===== config.mk =====
export PLATFORM = ihp-sg13g2
export DESIGN_NAME = fetch_stage
export DESIGN_NICKNAME = d
export VERILOG_FILES = /design/src/rtl/fetch_stage.sv
export SDC_FILE = /design/constraint.sdc
export NUM_CORES = 1
export LEC_CHECK = 0
export ABC_CLOCK_PERIOD_IN_PS = 2050
export BUFFER_PORTS_ARGS = -buffer_cell sg13g2_buf_2
export CAP_MARGIN = 5
export CORE_MARGIN = 24
export CORE_UTILIZATION = 50
export DETAILED_ROUTE_END_ITERATION = 10
export PLACE_DENSITY = 0.83
export REMOVE_ABC_BUFFERS = 1
export SLEW_MARGIN = 5
export SYNTH_ARGS = -nofsm -noshare
export SYNTH_HDL_FRONTEND = slang
export SYNTH_SLANG_ARGS = --single-unit

===== constraint.sdc =====
create_clock -name clk -period 2.05 [get_ports clk]
set_input_delay 0.41 -clock clk [delete_from_list [all_inputs] [get_ports clk]]
set_output_delay 0.41 -clock clk [all_outputs]
set_load 0.05 [all_outputs]

===== src/rtl/fetch_stage.sv =====
// Purpose : IF stage plus IF/ID pipeline register; owns PCF and the imem request/response handshake.
// Latency : an instruction reaches decode one cycle after its imem response; 1 instr/cycle with 1-cycle imem.
// Backpr. : at most one outstanding request; a response that decode cannot take waits in a 1-entry hold buffer.
//
// Ports:
//   clk, reset                     core clock, synchronous active-high reset
//   StallF, StallD, FlushD         hazard-unit controls (freeze PCF / hold IF/ID / bubble IF/ID)
//   PCSrcE, PCTargetE              redirect from EX (target low two bits ignored)
//   imem_req_valid/ready/addr      instruction memory request channel
//   imem_rsp_valid/data            in-order instruction memory response
//   InstrD, PCD, PCPlus4D, ValidD  IF/ID register contents presented to decode
module fetch_stage #(
    parameter logic [31:0] RESET_PC  = 32'h0000_0000,
    parameter logic [31:0] NOP_INSTR = 32'h0000_0013
) (
    input  logic        clk,
    input  logic        reset,
    input  logic        StallF,
    input  logic        StallD,
    input  logic        FlushD,
    input  logic        PCSrcE,
    input  logic [31:0] PCTargetE,
    output logic        imem_req_valid,
    output logic [31:0] imem_req_addr,
    input  logic        imem_req_ready,
    input  logic        imem_rsp_valid,
    input  logic [31:0] imem_rsp_data,
    output logic [31:0] InstrD,
    output logic [31:0] PCD,
    output logic [31:0] PCPlus4D,
    output logic        ValidD
);

    // REQ: nothing outstanding; WAIT: one request outstanding;
    // DROP: outstanding request belongs to a squashed path, discard its response.
    typedef enum logic [1:0] {
        S_REQ  = 2'd0,
        S_WAIT = 2'd1,
        S_DROP = 2'd2
    } state_t;

    state_t      state_q, state_d;
    logic [31:0] pcf_q, pcf_d;
    logic [31:0] req_pc_q, req_pc_d;
    logic        hold_v_q, hold_v_d;
    logic [31:0] hold_instr_q, hold_instr_d;
    logic [31:0] hold_pc_q, hold_pc_d;
    logic        ifid_valid_q, ifid_valid_d;
    logic [31:0] ifid_instr_q, ifid_instr_d;
    logic [31:0] ifid_pc_q, ifid_pc_d;
    logic [31:0] ifid_pc4_q, ifid_pc4_d;

    logic ifid_load;
    logic rsp_in_wait;
    logic direct_rsp;
    logic issue_ok;
    logic req_hs;

    // Only the word-aligned part of the redirect target is used.
    logic unused_tgt_lsbs;
    assign unused_tgt_lsbs = ^PCTargetE[1:0];

    always_comb begin
        ifid_load   = !FlushD && !StallD;
        rsp_in_wait = (state_q == S_WAIT) && imem_rsp_valid && !PCSrcE;
        // Response bypasses the hold buffer only when decode takes it this cycle.
        direct_rsp  = rsp_in_wait && ifid_load && !hold_v_q;
        issue_ok    = !StallF && !PCSrcE && !hold_v_q;
        // A new request may overlap the response that retires the current one,
        // which keeps one instruction per cycle with a single-cycle memory.
        imem_req_valid = !reset && issue_ok && ((state_q == S_REQ) || direct_rsp);
        imem_req_addr  = pcf_q;
        req_hs         = imem_req_valid && imem_req_ready;

        pcf_d = pcf_q;
        if (PCSrcE) begin
            pcf_d = {PCTargetE[31:2], 2'b00};
        end else if (req_hs) begin
            pcf_d = pcf_q + 32'd4;
        end

        req_pc_d = req_hs ? pcf_q : req_pc_q;

        state_d = state_q;
        case (state_q)
            S_REQ: begin
                state_d = req_hs ? S_WAIT : S_REQ;
            end
            S_WAIT: begin
                if (imem_rsp_valid) begin
                    state_d = req_hs ? S_WAIT : S_REQ;
                end else if (PCSrcE) begin
                    state_d = S_DROP;
                end
            end
            S_DROP: begin
                if (imem_rsp_valid) begin
                    state_d = S_REQ;
                end
            end
            default: state_d = S_REQ;
        endcase

        hold_v_d     = hold_v_q;
        hold_instr_d = hold_instr_q;
        hold_pc_d    = hold_pc_q;
        if (hold_v_q && ifid_load) begin
            hold_v_d = 1'b0;
        end
        if (rsp_in_wait && !direct_rsp) begin
            hold_v_d     = 1'b1;
            hold_instr_d = imem_rsp_data;
            hold_pc_d    = req_pc_q;
        end
        if (PCSrcE) begin
            hold_v_d = 1'b0;
        end

        ifid_valid_d = ifid_valid_q;
        ifid_instr_d = ifid_instr_q;
        ifid_pc_d    = ifid_pc_q;
        ifid_pc4_d   = ifid_pc4_q;
        if (FlushD || (!StallD && !hold_v_q && !direct_rsp)) begin
            ifid_valid_d = 1'b0;
            ifid_instr_d = NOP_INSTR;
            ifid_pc_d    = 32'd0;
            ifid_pc4_d   = 32'd0;
        end else if (!StallD && hold_v_q) begin
            ifid_valid_d = 1'b1;
            ifid_instr_d = hold_instr_q;
            ifid_pc_d    = hold_pc_q;
            ifid_pc4_d   = hold_pc_q + 32'd4;
        end else if (!StallD && direct_rsp) begin
            ifid_valid_d = 1'b1;
            ifid_instr_d = imem_rsp_data;
            ifid_pc_d    = req_pc_q;
            ifid_pc4_d   = req_pc_q + 32'd4;
        end
    end

    always_ff @(posedge clk) begin
        if (reset) begin
            state_q      <= S_REQ;
            pcf_q        <= RESET_PC;
            req_pc_q     <= 32'd0;
            hold_v_q     <= 1'b0;
            hold_instr_q <= 32'd0;
            hold_pc_q    <= 32'd0;
            ifid_valid_q <= 1'b0;
            ifid_instr_q <= NOP_INSTR;
            ifid_pc_q    <= 32'd0;
            ifid_pc4_q   <= 32'd0;
        end else begin
            state_q      <= state_d;
            pcf_q        <= pcf_d;
            req_pc_q     <= req_pc_d;
            hold_v_q     <= hold_v_d;
            hold_instr_q <= hold_instr_d;
            hold_pc_q    <= hold_pc_d;
            ifid_valid_q <= ifid_valid_d;
            ifid_instr_q <= ifid_instr_d;
            ifid_pc_q    <= ifid_pc_d;
            ifid_pc4_q   <= ifid_pc4_d;
        end
    end

    assign ValidD   = ifid_valid_q;
    assign InstrD   = ifid_instr_q;
    assign PCD      = ifid_pc_q;
    assign PCPlus4D = ifid_pc4_q;

endmodule


# Yosys cells after proc, flatten, opt, wreduce, memory -nomap -nowiden

Index checks and enable logic that the tools add are counted.
Widths: inputs -> output; s select.

Add/subtract/negate cells: 3
Equal/unequal tests: 4
Multiplexer cells: 17
Reduce and logical (&&, ||, !) cells: 32

Operators with widths:

| kind                  | count |
|---|---|
| $mux 32               | 8 |
| $add 32x3->32 const B | 3 |
| $logic_and 1x1->1     | 16 |
| $logic_not 1->1       | 7 |
| $mux 2                | 3 |
| $pmux 2 s3            | 1 |
| $reduce_bool 2->1     | 3 |
| $mux 1                | 5 |
| $reduce_or 2->1       | 2 |
| $ne 3x3->1 const B    | 1 |
| $eq 2x1->1 const B    | 1 |
| $eq 2x2->1 const B    | 1 |
| $logic_not 2->1       | 1 |
| $logic_or 1x1->1      | 2 |
| $ne 2x2->1 const B    | 1 |
| $reduce_and 2->1      | 1 |

Bits in registers: 228
Input port bits: 72
Output and inout bits: 130
Word-level logic and storage cells: 67

# Longest topological paths before layout

Gate-level depths: netlist of the first run.

Depth in word-level cells: 11
Gate-level depth with buffers: 10
Gate-level depth less buffers: 7

# Worst setup path after synthesis of the first run

Ideal clock, no wire load.

Path type: input to register
Start: input StallD
End: register ifid_pc4_q[29], in the netlist PCPlus4D[29]
Library setup time: 0.120 ns
Data arrival time: 1.538 ns
Required time: 1.930 ns
Setup slack: 0.392 ns
Stages on the path: 8
Path buffers: 2
Path through: nand2b_2 buf_8 mux2_2 nor4_1 buf_2 nand4_1 or3_1 nand3_1

Word-level cells in the longest chain between the ends: 8
Elaborated cells between the ends (all ways): 13
Classes of those cells: mux: 1; reduce/logical: 12

RTL lines:

| element                          | RTL line | RTL |
|---|---|---|
| start: declaration               | 19       | `input logic StallD,` |
| $logic_not 1->1 (*)              | --       |  |
| $logic_and 1x1->1                | 64       | `ifid_load = !FlushD && !StallD;` |
| $logic_and 1x1->1 (2 in series)  | 67       | `direct_rsp = rsp_in_wait && ifid_load && !hold_v_q;` |
| $logic_not 1->1                  | 123      | `if (FlushD \|\| (!StallD && !hold_v_q && !direct_rsp)) begin` |
| $logic_and 1x1->1                | 123      |  |
| $logic_or 1x1->1                 | 123      |  |
| $reduce_or 2->1 (no source line) | --       |  |
| end signal: assignment           | 163      | `ifid_pc4_q <= ifid_pc4_d;` |
| end: declaration                 | 51       | `logic [31:0] ifid_pc4_q, ifid_pc4_d;` |

Every way passes the cells marked *; elsewhere a longest branch is shown, timed or not.
A chain may end at the register's enable or synchronous reset.

# Worst setup path after layout of the first run

Start: register hold_v_q
End: output imem_req_valid

Word-level cells in the longest chain between the ends: 4
Elaborated cells between the ends (all ways): 6
Classes of those cells: reduce/logical: 6

RTL lines:

| element                                                      | RTL line | RTL |
|---|---|---|
| start: declaration                                           | 45       | `logic hold_v_q, hold_v_d;` |
| start signal: assignment                                     | 157      | `hold_v_q <= hold_v_d;` |
| $logic_not 1->1 (*)                                          | 67, 68   |  |
| $logic_and 1x1->1, on equally long branches                  | 68, 67   |  |
| $logic_and 1x1->1 / $logic_or 1x1->1 (equally long branches) | 71       | `imem_req_valid = !reset && issue_ok && ((state_q == S_REQ) \|\| direct_rsp);` |
| $logic_and 1x1->1 (*)                                        | 71       |  |
| end: declaration                                             | 23       | `output logic imem_req_valid,` |

Marked as above.

==> reports/results.ini, run 1 <==
[sta]
rsz0062_at_grt = no
drv_slew = 0
timing.hold.ws_ps = 253
fin_skew_ps = 9.15
layout_min_cycle_time_ps = 1850
hold_viol_final = 0
tightest_slew_ps = 464
max_freq_ghz = 0.541
drv_fanout = 0
setup_viol = 0
timing.final.crit_share_pct = 90.1
relSlewSlack_pct = 81.5

[floorplanning]
die_x_um = 251
n_tap_cell = 0
start_util_pct = 50.7
die_area_mm2 = 0.0630
core_mm2 = 0.0407
rows = 53
die_y_um = 251
pin_count = 202

[final_layout]
syn2layout_area_growth_pct = 25.1
instances_no_fill = 1829
ff_latch_area_mm2 = 0.0107
drive_gt1_share_pct = 13.9
layout.nets = 1902
diodes = 0
multi_input_area_mm2 = 0.00892
fillers = 2072
finish.utilization_pct = 63.4

[route]
viasPerCell = 5.73
routed_wl_um = 46400
drc_errors = 0
post_drt_wl_per_cell_um = 25.4
initialDrtViolationCount = 616
drtPass1Iterations = 4
ant_nets = 0
vias = 10500

[critical_path]
path_buf_inv = 3
end_kind = output port
cp_data_required_time_ps = 1640
crit_path_max_incr_delay_ps = 230
critPathMaxFanout = 8
arrival_ps = 1440
critical_path_class = flip-flop to output port
start_kind = flip-flop
worst_path_max_delay_cell = dfrbpq_1
crit_path_cell_trace = nor3_2 > nand3_1 > a21o_1 > inv_2 > buf_1 > buf_2
path_delay_family = buffers and inverters

[global_route]
grt_util_all_layers_pct = 9.60
grt_pass1_vias = 10400
grt_pass1_wl_um = 71400
gr-total-overflow = 0
grt_max_degree = 9
antenna_found_initial = 0

[placement]
gp_congestion = 0.509
port_buffers = 193
dp_cells = 1795
hpwl_um = 37300

[logic_synthesis]
synth_common_cells = 344 x nand2_1, 218 x dfrbpq_1, 192 x a21oi_1
yosysWarnings = 1
avgSynthCellArea_um2 = 15.5
ys_seq_area_share_pct = 51.8
synthCells = 1326
synthTopCellsByArea = dfrbpq_1 52%, nand2_1 12%, a21oi_1 8.4%
yosysMostFrequentCell = nand2_1
netlist_area_mm2 = 0.0206
synth_ff_type = dfrbpq_1
ys_types = 38
yosysTopAreaCell = dfrbpq_1
synth_top_area_share_pct = 51.8
synth_seq_cells = 218

[clock_tree]
cts_inserted_buffers = 33
root_buffer = buf_8
worstSkewPairLatency_ps = 300
ctsHoldBuffers = 0
clockBufferDepth = 3
cts_tree = done
postCtsSetupBuffers = 0
htree_num_levels = 2
clock-sinks = 218
path_clk_slew_ps = 30

[pwr]
cellLeakagePower_nw = 1070
p_per_area_mw_per_mm2 = 375
peakVddDrop_v = 0.00919
power.total_mw = 9.67

[status]
status = complete, no violations

[job]
drv_cap = 0

[min_path]
hold_path_class = input pin to flip-flop

-- power by group --
| group | internal [mW] | switching [mW] |
|---|---|---|
| clock network | 2.22 | 1.21 |
| registers | 5.81 | 0.0428 |
| logic | 0.114 | 0.270 |
-- timing repair --
action                                  CTS  global route
endpoints found under the hold margin     0             0
endpoints found under the setup margin    0             1
resized for setup                         0             1
-- per-layer routing --
layer	track usage [%]	up-vias	routed length, µm
Metal1	-	5415	-
Metal2	25.2	4788	25700
Metal5	0	-	0
Metal4	0	0	1330
Metal3	14.3	277	19300
-- metrics by stage --
| stage | TNS, ps | setup WS [ps] | cell area, µm² |
|---|---|---|---|
| 3_3_place_gp | 0 | 137 | 24300 |
| 3_5_place_dp | 0 | 1.16 | 24300 |
| 2_1_floorplan | -112800 | -1320 | 21300 |
| 5_1_grt | 0 | 55.1 | 25800 |
| 4_1_cts | 0 | 100 | 25800 |
| 6_report | 0 | 202 | 25800 |
-- cell type report --
cell class	count	share of cell area, %
multi-input cells	974	34.6
flip-flops and latches	218	41.4
inverters	22	0.471
clock buffers	34	5.56
tie cells	224	6.30
repair buffers	357	11.7
-- flip-flops by register name, indices dropped and copies added, names as in the netlist --
signal,cells
req_pc_q,30
imem_req_addr,30
hold_v_q,1
PCD,30
PCPlus4D,30
hold_instr_q,32
InstrD,32
ValidD,1
hold_pc_q,30
state_q,2
-- cell families after synthesis --
| kind of cell | synth area share [%] |
|---|---|
| flip-flops | 51.8 |
| other | 0.0704 |
| AO/OA/AOI/OAI | 11.8 |
| multiplexers | 4.70 |
| XOR/XNOR | 0.986 |
| AND/OR/NAND/NOR | 25.7 |
| buffers and inverters | 4.92 |
-- worst register-to-register path, delay by kind of cell, from the launching register on --
kind | cells | stage delay, ps
muxes | 2 | 400
and+or+nand+nor | 4 | 530
buffers and inverters | 4 | 480
DFF | 1 | 230
-- worst paths after layout --
| kind | startpoint | cells past startpoint | endpoint | slack, ps |
|---|---|---|---|---|
| setup / recovery | hold_v_q | 6 | imem_req_valid | 200 |
| setup reg to reg | hold_v_q | 10 | PCPlus4D[31] | 290 |
| hold / removal | imem_rsp_valid | 2 | state_q[1] | 250 |
| hold reg to reg | PCPlus4D[14] | 2 | PCPlus4D[14] | 280 |
-- placed cells by master (no fill, tap or decap), types with 20 or more instances in the layout --
| master | instances |
|---|---|
| buf_2 | 205 |
| inv_1 | 21 |
| dfrbpq_1 | 218 |
| buf_16 | 29 |
| nand3_1 | 30 |
| buf_1 | 148 |
| tiehi | 218 |
| nor3_1 | 38 |
| mux2_1 | 49 |
| nor2_1 | 117 |
| nand2_1 | 344 |
| a21oi_1 | 192 |
| nand4_1 | 20 |
| o21ai_1 | 41 |
Note: power is estimated with default switching activity, not from simulation.
==> run 2: changes to the inputs <==
--- a/config.mk
+++ b/config.mk
@@ -5,13 +5,15 @@
 export SDC_FILE = /design/constraint.sdc
 export NUM_CORES = 1
 export LEC_CHECK = 0
+export ABC_AREA = 1
 export ABC_CLOCK_PERIOD_IN_PS = 2050
 export BUFFER_PORTS_ARGS = -buffer_cell sg13g2_buf_2
 export CAP_MARGIN = 5
 export CORE_MARGIN = 24
 export CORE_UTILIZATION = 50
 export DETAILED_ROUTE_END_ITERATION = 10
-export PLACE_DENSITY = 0.83
+export GPL_ROUTABILITY_DRIVEN = 0
+export PLACE_DENSITY = 0.84
 export REMOVE_ABC_BUFFERS = 1
 export SLEW_MARGIN = 5
 export SYNTH_ARGS = -nofsm -noshare
==> run 2 against run 1 <==
The run now ends with setup timing unresolved. Worst setup slack worse by 710 ps. Power grew 1.4%. Register-to-register slack got worse by 800 ps. Sequential cell count is the same. Die area decreased by 5.4%. Via count decreased by 1.6%. Critical endpoint is now imem_req_addr[28].
==> reports/results.ini, run 2 <==
[critical_path]
critPathMaxFanout = 4  ; -4
r2r_slack_ps = -510  ; -800 ps
cp_data_required_time_ps = 2230  ; +590 ps
worst_path_max_delay_cell = dfrbpq_2
critical_path_class = flip-flop to flip-flop
start_kind = flip-flop
worst_path_most_repeated_cell = nand2_2
crit_path_max_incr_delay_ps = 190  ; -40 ps
ff2ff_path_depth = 29  ; +19
rr_endpoint = imem_req_addr[28]
arrival_ps = 2740  ; +1300 ps
reg2reg_from = imem_req_addr[3]
end_kind = flip-flop

[clock_tree]
cts_tree = done
path_clk_slew_ps = 30  ; about the same
htree_num_levels = 2  ; unchanged
root_buffer = buf_8
worstSkewPairLatency_ps = 300  ; about the same
cts_inserted_buffers = 33  ; unchanged
clock-sinks = 218  ; unchanged
clockBufferDepth = 3  ; unchanged

[route]
initialDrtViolationCount = 654  ; +6.2%
drc_errors = 0  ; unchanged
post_drt_wl_per_cell_um = 23.3  ; -8.3%
routed_wl_um = 44100  ; -5.0%
ant_nets = 0  ; unchanged
drtPass1Iterations = 5  ; +1
viasPerCell = 5.44  ; -5.0%
vias = 10300  ; -1.6%

[sta]
hold_viol_final = 0  ; unchanged
drv_fanout = 0  ; unchanged
max_freq_ghz = 0.391  ; -28%
relSlewSlack_pct = 87.9  ; +6.4 points
drv_slew = 0  ; unchanged
timing.final.crit_share_pct = 125  ; +35 points
fin_ws_ps = -510  ; -712 ps
fin_skew_ps = 4.93  ; -4.23 ps
setup_viol = 21  ; +21
layout_min_cycle_time_ps = 2560  ; +712 ps
timing.hold.ws_ps = 281  ; +28.4 ps
rsz0062_at_grt = yes
tightest_slew_ps = 303  ; -162 ps

[logic_synthesis]
yosysTopAreaCell = dfrbpq_1
ys_seq_area_share_pct = 55.5  ; +3.7 points
synth_top_area_share_pct = 55.5  ; +3.7 points
synth_common_cells = 235 x o21ai_1, 218 x dfrbpq_1, 214 x a21oi_1
yosysMostFrequentCell = o21ai_1
avgSynthCellArea_um2 = 15.4  ; -0.97%
synth_seq_cells = 218  ; unchanged
yosysWarnings = 1  ; unchanged
synthCells = 1250  ; -5.7%
synthTopCellsByArea = dfrbpq_1 55%, o21ai_1 11%, a21oi_1 10%
ys_types = 32  ; -16%
synth_ff_type = dfrbpq_1
netlist_area_mm2 = 0.0192  ; -6.6%

[pwr]
p_per_area_mw_per_mm2 = 381  ; +1.5%
peakVddDrop_v = 0.00859  ; -6.5%
cellLeakagePower_nw = 922  ; -14%

[placement]
hpwl_um = 34300  ; -7.9%
dpl_cell_area_mm2 = 0.0237  ; -2.5%
port_buffers = 193  ; unchanged

[floorplanning]
pin_count = 202  ; unchanged
core_mm2 = 0.0378  ; -7.2%
rows = 51  ; -3.8%
n_tap_cell = 0  ; unchanged
die_y_um = 244  ; -2.7%
die_x_um = 244  ; -2.7%
start_util_pct = 51.0  ; +0.30 points
die_area_mm2 = 0.0596  ; -5.4%

[status]
violations = setup timing
status = finished, violations left

[min_path]
holdPathEnd = InstrD[27]
min_from = InstrD[27]
hold_depth = 2  ; unchanged
hold_path_class = flip-flop to flip-flop

[final_layout]
syn2layout_area_growth_pct = 33.8
finalInstanceArea_mm2 = 0.0258  ; -0.13%
diodes = 0  ; unchanged
final_common_cell = buf_1
drive_gt1_share_pct = 16.9  ; +3.0 points
mostFrequentLayoutCells = 251 x buf_1, 235 x o21ai_1, 218 x tiehi, 215 x dfrbpq_1, 215 x buf_2
finish.utilization_pct = 68.2  ; +4.8 points
layout.nets = 1967  ; +3.4%

[global_route]
grt_pass1_wl_um = 67000  ; -6.2%
gr-total-overflow = 0  ; unchanged
antenna_found_initial = 0  ; unchanged
grt_pass1_vias = 9994  ; -3.9%
grt_util_all_layers_pct = 9.52  ; -0.077 points
grt_max_degree = 9  ; unchanged

[job]
drv_cap = 0  ; unchanged

-- run 2: final cells by class --
class | instances | area (µm²)
Fill cell | 1754 | 12000
Sequential cell | 218 | 10700
Inverter | 187 | 1030
Timing Repair Buffer | 482 | 4090
Clock buffer | 34 | 1430
Multi-Input combinational cell | 749 | 6900
Tie cell | 224 | 1630
-- run 2: through the flow --
stage	power [mW]	cells	setup WS, ps	TNS [ps]
final	9.80	1894	-510	-6290
after global routing	10.0	1894	-678	-9550
after global placement	6.38	1807	-517	-9710
after detailed placement	6.40	1807	-624	-12840
after floorplan	6.22	1378	-2360	-354130
after CTS	9.82	1900	-343	-4610
-- run 2: cells by family (layout without fill, tap and decap cells) --
kind of cell,Yosys count,in the layout,share of synthesized area [%]
AO/OA/AOI/OAI,477,477,22.8
AND/OR/NAND/NOR,250,250,10.9
flip-flops,218,218,55.5
buffers and inverters,281,703,9.09
other,2,224,0.0754
XOR/XNOR,22,22,1.66
-- run 2: timing repair --
action / in CTS / in global routing
endpoints found under the setup margin: 28 / 33
setup buffers: 65 / 21
pin swaps: 14 / 17
gates resized for setup: 28 / 24
hold buffers: 0 / 0
-- run 2: power by group --
part	switching [mW]	total, mW	internal, mW
clock	1.21	3.43	2.22
sequential	0.0346	5.87	5.84
combinational	0.341	0.501	0.160
-- run 2: how the worst max path moves through the flow --
stage | from | end | cells after the start
2_1_floorplan | reset | imem_req_addr[8] | 9
3_3_place_gp | StallD | PCPlus4D[31] | 21
3_5_place_dp | imem_req_addr[3] | imem_req_addr[31] | 28
4_1_cts | hold_v_q | PCPlus4D[31] | 19
5_1_grt | imem_req_addr[3] | imem_req_addr[31] | 28
6_report | imem_req_addr[3] | imem_req_addr[28] | 29
-- run 2: per-layer routing --
metal,wire length [µm],global-route usage [%]
Metal2,23900,25.0
Metal5,0,0
Metal3,18000,13.9
Metal4,2200,0.426
-- run 2: worst max-delay path, delay by kind of cell (launching register included) --
| family | cells | cell delay, ps |
|---|---|---|
| AOI/OAI and AO/OA | 1 | 60 |
| DFF | 1 | 190 |
| and+or+nand+nor | 26 | 1990 |
| buffers and inverters | 2 | 200 |
==> run 3: changes to the inputs <==
--- a/config.mk
+++ b/config.mk
@@ -5,15 +5,14 @@
 export SDC_FILE = /design/constraint.sdc
 export NUM_CORES = 1
 export LEC_CHECK = 0
-export ABC_AREA = 1
 export ABC_CLOCK_PERIOD_IN_PS = 2050
 export BUFFER_PORTS_ARGS = -buffer_cell sg13g2_buf_2
 export CAP_MARGIN = 5
 export CORE_MARGIN = 24
-export CORE_UTILIZATION = 50
+export CORE_UTILIZATION = 57
 export DETAILED_ROUTE_END_ITERATION = 10
 export GPL_ROUTABILITY_DRIVEN = 0
-export PLACE_DENSITY = 0.84
+export PLACE_DENSITY = 0.92
 export REMOVE_ABC_BUFFERS = 1
 export SLEW_MARGIN = 5
 export SYNTH_ARGS = -nofsm -noshare
==> run 3 against run 2 <==
Hold slack got worse by 29 ps. First-iteration DRC count grew 29%. Combinational power is 22% lower. Clock-buffer cell count unchanged. The flow now finishes without violations. Routed wire length up 11%. Die area down 4.9%. Highest routed layer is now Metal5. Clock power about the same. Sequential power about the same.
==> reports/results.ini, run 3 (same netlist as run 1, synthesis figures left out) <==
[sta]
drv_fanout = 0  ; unchanged
tightest_slew_ps = 514  ; +212 ps
tns_ps = 0  ; +6290 ps
relSlewSlack_pct = 79.5  ; -8.4 points
fin_skew_ps = 7.11  ; +2.19 ps
layout_min_cycle_time_ps = 1840  ; -718 ps
rsz0062_at_grt = no
max_freq_ghz = 0.543  ; +39%
timing.hold.ws_ps = 252  ; -29.1 ps
drv_slew = 0  ; unchanged
hold_viol_final = 0  ; unchanged
setup_viol = 0  ; -100%
timing.final.crit_share_pct = 89.9  ; -35 points

[pwr]
cellLeakagePower_nw = 752  ; -18%
switchingPower_mw = 1.53  ; -3.0%
comb_power_share_pct = 4.0  ; -1.1 points
p_clk_share_pct = 35.5  ; +0.5 points
pwr-share-seq_pct = 60.5  ; +0.6 points
peakVddDrop_v = 0.00750  ; -13%
power.internal_mw = 8.14  ; -0.94%
p_per_area_mw_per_mm2 = 377  ; -1.0%
p_sw_share_pct = 15.8  ; -0.29 points

[job]
drv_cap = 0  ; unchanged

[global_route]
grt_max_degree = 9  ; unchanged
grt_util_all_layers_pct = 11.2  ; +1.7 points
antenna_found_initial = 0  ; unchanged
grt_pass1_vias = 10800  ; +8.0%
metal2_usage_pct = 29.2  ; +4.1 points
grt_pass1_wl_um = 76400  ; +14%
metal4_usage_pct = 0.936  ; +0.51 points
gr-total-overflow = 0  ; unchanged
gr-usage-metal3_pct = 16.3  ; +2.5 points
top_usage_layer = Metal2

[route]
post_drt_wl_per_cell_um = 27.0  ; +16%
drtPass1Iterations = 5  ; unchanged
drc_errors = 0  ; unchanged
vias = 10900  ; +5.5%
viasPerCell = 5.99  ; +10%
ant_nets = 0  ; unchanged
initialDrtViolationCount = 844  ; +29%
wl_metal3_um = 20300  ; +13%
wl_metal4_um = 3540  ; +61%
routed_wl_um = 48900  ; +11%
drt-metal2-wl_um = 25100  ; +5.0%

[floorplanning]
die_area_mm2 = 0.0567  ; -4.9%
die_y_um = 238  ; -2.5%
pin_count = 202  ; unchanged
core_mm2 = 0.0352  ; -6.7%
die_x_um = 238  ; -2.5%
start_util_pct = 58.6  ; +7.6 points
n_tap_cell = 0  ; unchanged
rows = 49  ; -3.9%

[clock_tree]
cts_tree = done
path_clk_slew_ps = 30  ; about the same
worstSkewPairLatency_ps = 300  ; about the same
root_buffer = buf_8
htree_num_levels = 2  ; unchanged
ctsHoldBuffers = 0  ; unchanged
postCtsSetupBuffers = 0  ; -100%
cts_inserted_buffers = 33  ; unchanged
clockBufferDepth = 3  ; unchanged
cts_resized = 0  ; -100%
clock-sinks = 218  ; unchanged

[final_layout]
finalInstanceArea_mm2 = 0.0257  ; -0.24%
fillers = 1541  ; -12%
final_common_cell = nand2_1
finish.utilization_pct = 73.0  ; +4.8 points
diodes = 0  ; unchanged
mostFrequentLayoutCells = 344 x nand2_1, 218 x dfrbpq_1, 218 x tiehi, 200 x buf_2, 192 x a21oi_1
instances_no_fill = 1815  ; -4.2%
syn2layout_area_growth_pct = 24.6
drive_gt1_share_pct = 13.8  ; -3.1 points
multi_input_area_mm2 = 0.00891  ; +29%
ff_latch_area_mm2 = 0.0107  ; about the same
layout.nets = 1888  ; -4.0%

[critical_path]
ff2ff_path_depth = 8  ; -72%
reg2reg_from = hold_v_q
critPathMaxFanout = 8  ; +4
end_kind = output port
rr_endpoint = imem_req_addr[16]
cp_data_required_time_ps = 1640  ; -590 ps
r2r_slack_ps = 240  ; +750 ps
start_kind = flip-flop
setup.worst_path.end = imem_req_valid
arrival_ps = 1430  ; -1310 ps
critical_path_class = flip-flop to output port
crit_start = hold_v_q

[placement]
dp_cells = 1781  ; -1.4%
port_buffers = 193  ; unchanged
hpwl_um = 38500  ; +12%
dpl_cell_area_mm2 = 0.0243  ; +2.2%

[min_path]
min_from = imem_rsp_valid
hold_path_class = input pin to flip-flop

[status]
status = complete, no violations

-- run 3: metrics by stage --
stage                     setup slack, ps  power, mW
after floorplan                     -1320       6.09
after global placement                107       6.26
after detailed placement             11.9       6.27
after CTS                             221       9.67
after global routing                  110       9.88
final                                 208       9.68
-- run 3: worst min-delay path by stage --
stage / to / slack, ps / depth (start not counted)
after floorplan: hold_instr_q[0] / 270 / 2
after global placement: PCPlus4D[12] / 280 / 2
after detailed placement: PCPlus4D[17] / 280 / 2
after CTS: state_q[1] / 240 / 2
after global routing: state_q[1] / 240 / 2
final: state_q[1] / 250 / 2
-- run 3: layout make-up --
type                            count  share of cell area [%]
Sequential cell                   218                    41.6
Multi-Input combinational cell    974                    34.7
Timing Repair Buffer              343                    11.4
Tie cell                          224                    6.33
Clock buffer                       34                    5.58
Inverter                           22                   0.473
-- run 3: per-layer routing --
layer | vias to the layer above | part of all wire (%)
Metal1 | 5408 | -
Metal2 | 4958 | 51
Metal3 | 508 | 41
Metal4 | 6 | 7.2
Metal5 | - | 0.055
-- run 3: power by group through the flow --
stage | logic, mW | clock network (mW) | registers [mW]
final | 0.392 | 3.44 | 5.85
after global routing | 0.431 | 3.59 | 5.85
after CTS | 0.377 | 3.45 | 5.85
after detailed placement | 0.374 | 0 | 5.90
after global placement | 0.364 | 0 | 5.90
after floorplan | 0.148 | 0 | 5.94
-- run 3: critical path: stages, from the launching register on --
cell and delay (ps):
dfrbpq_1 220, nor3_1 250, nand3_1 170, a21o_1 210, inv_2 110, buf_2 180
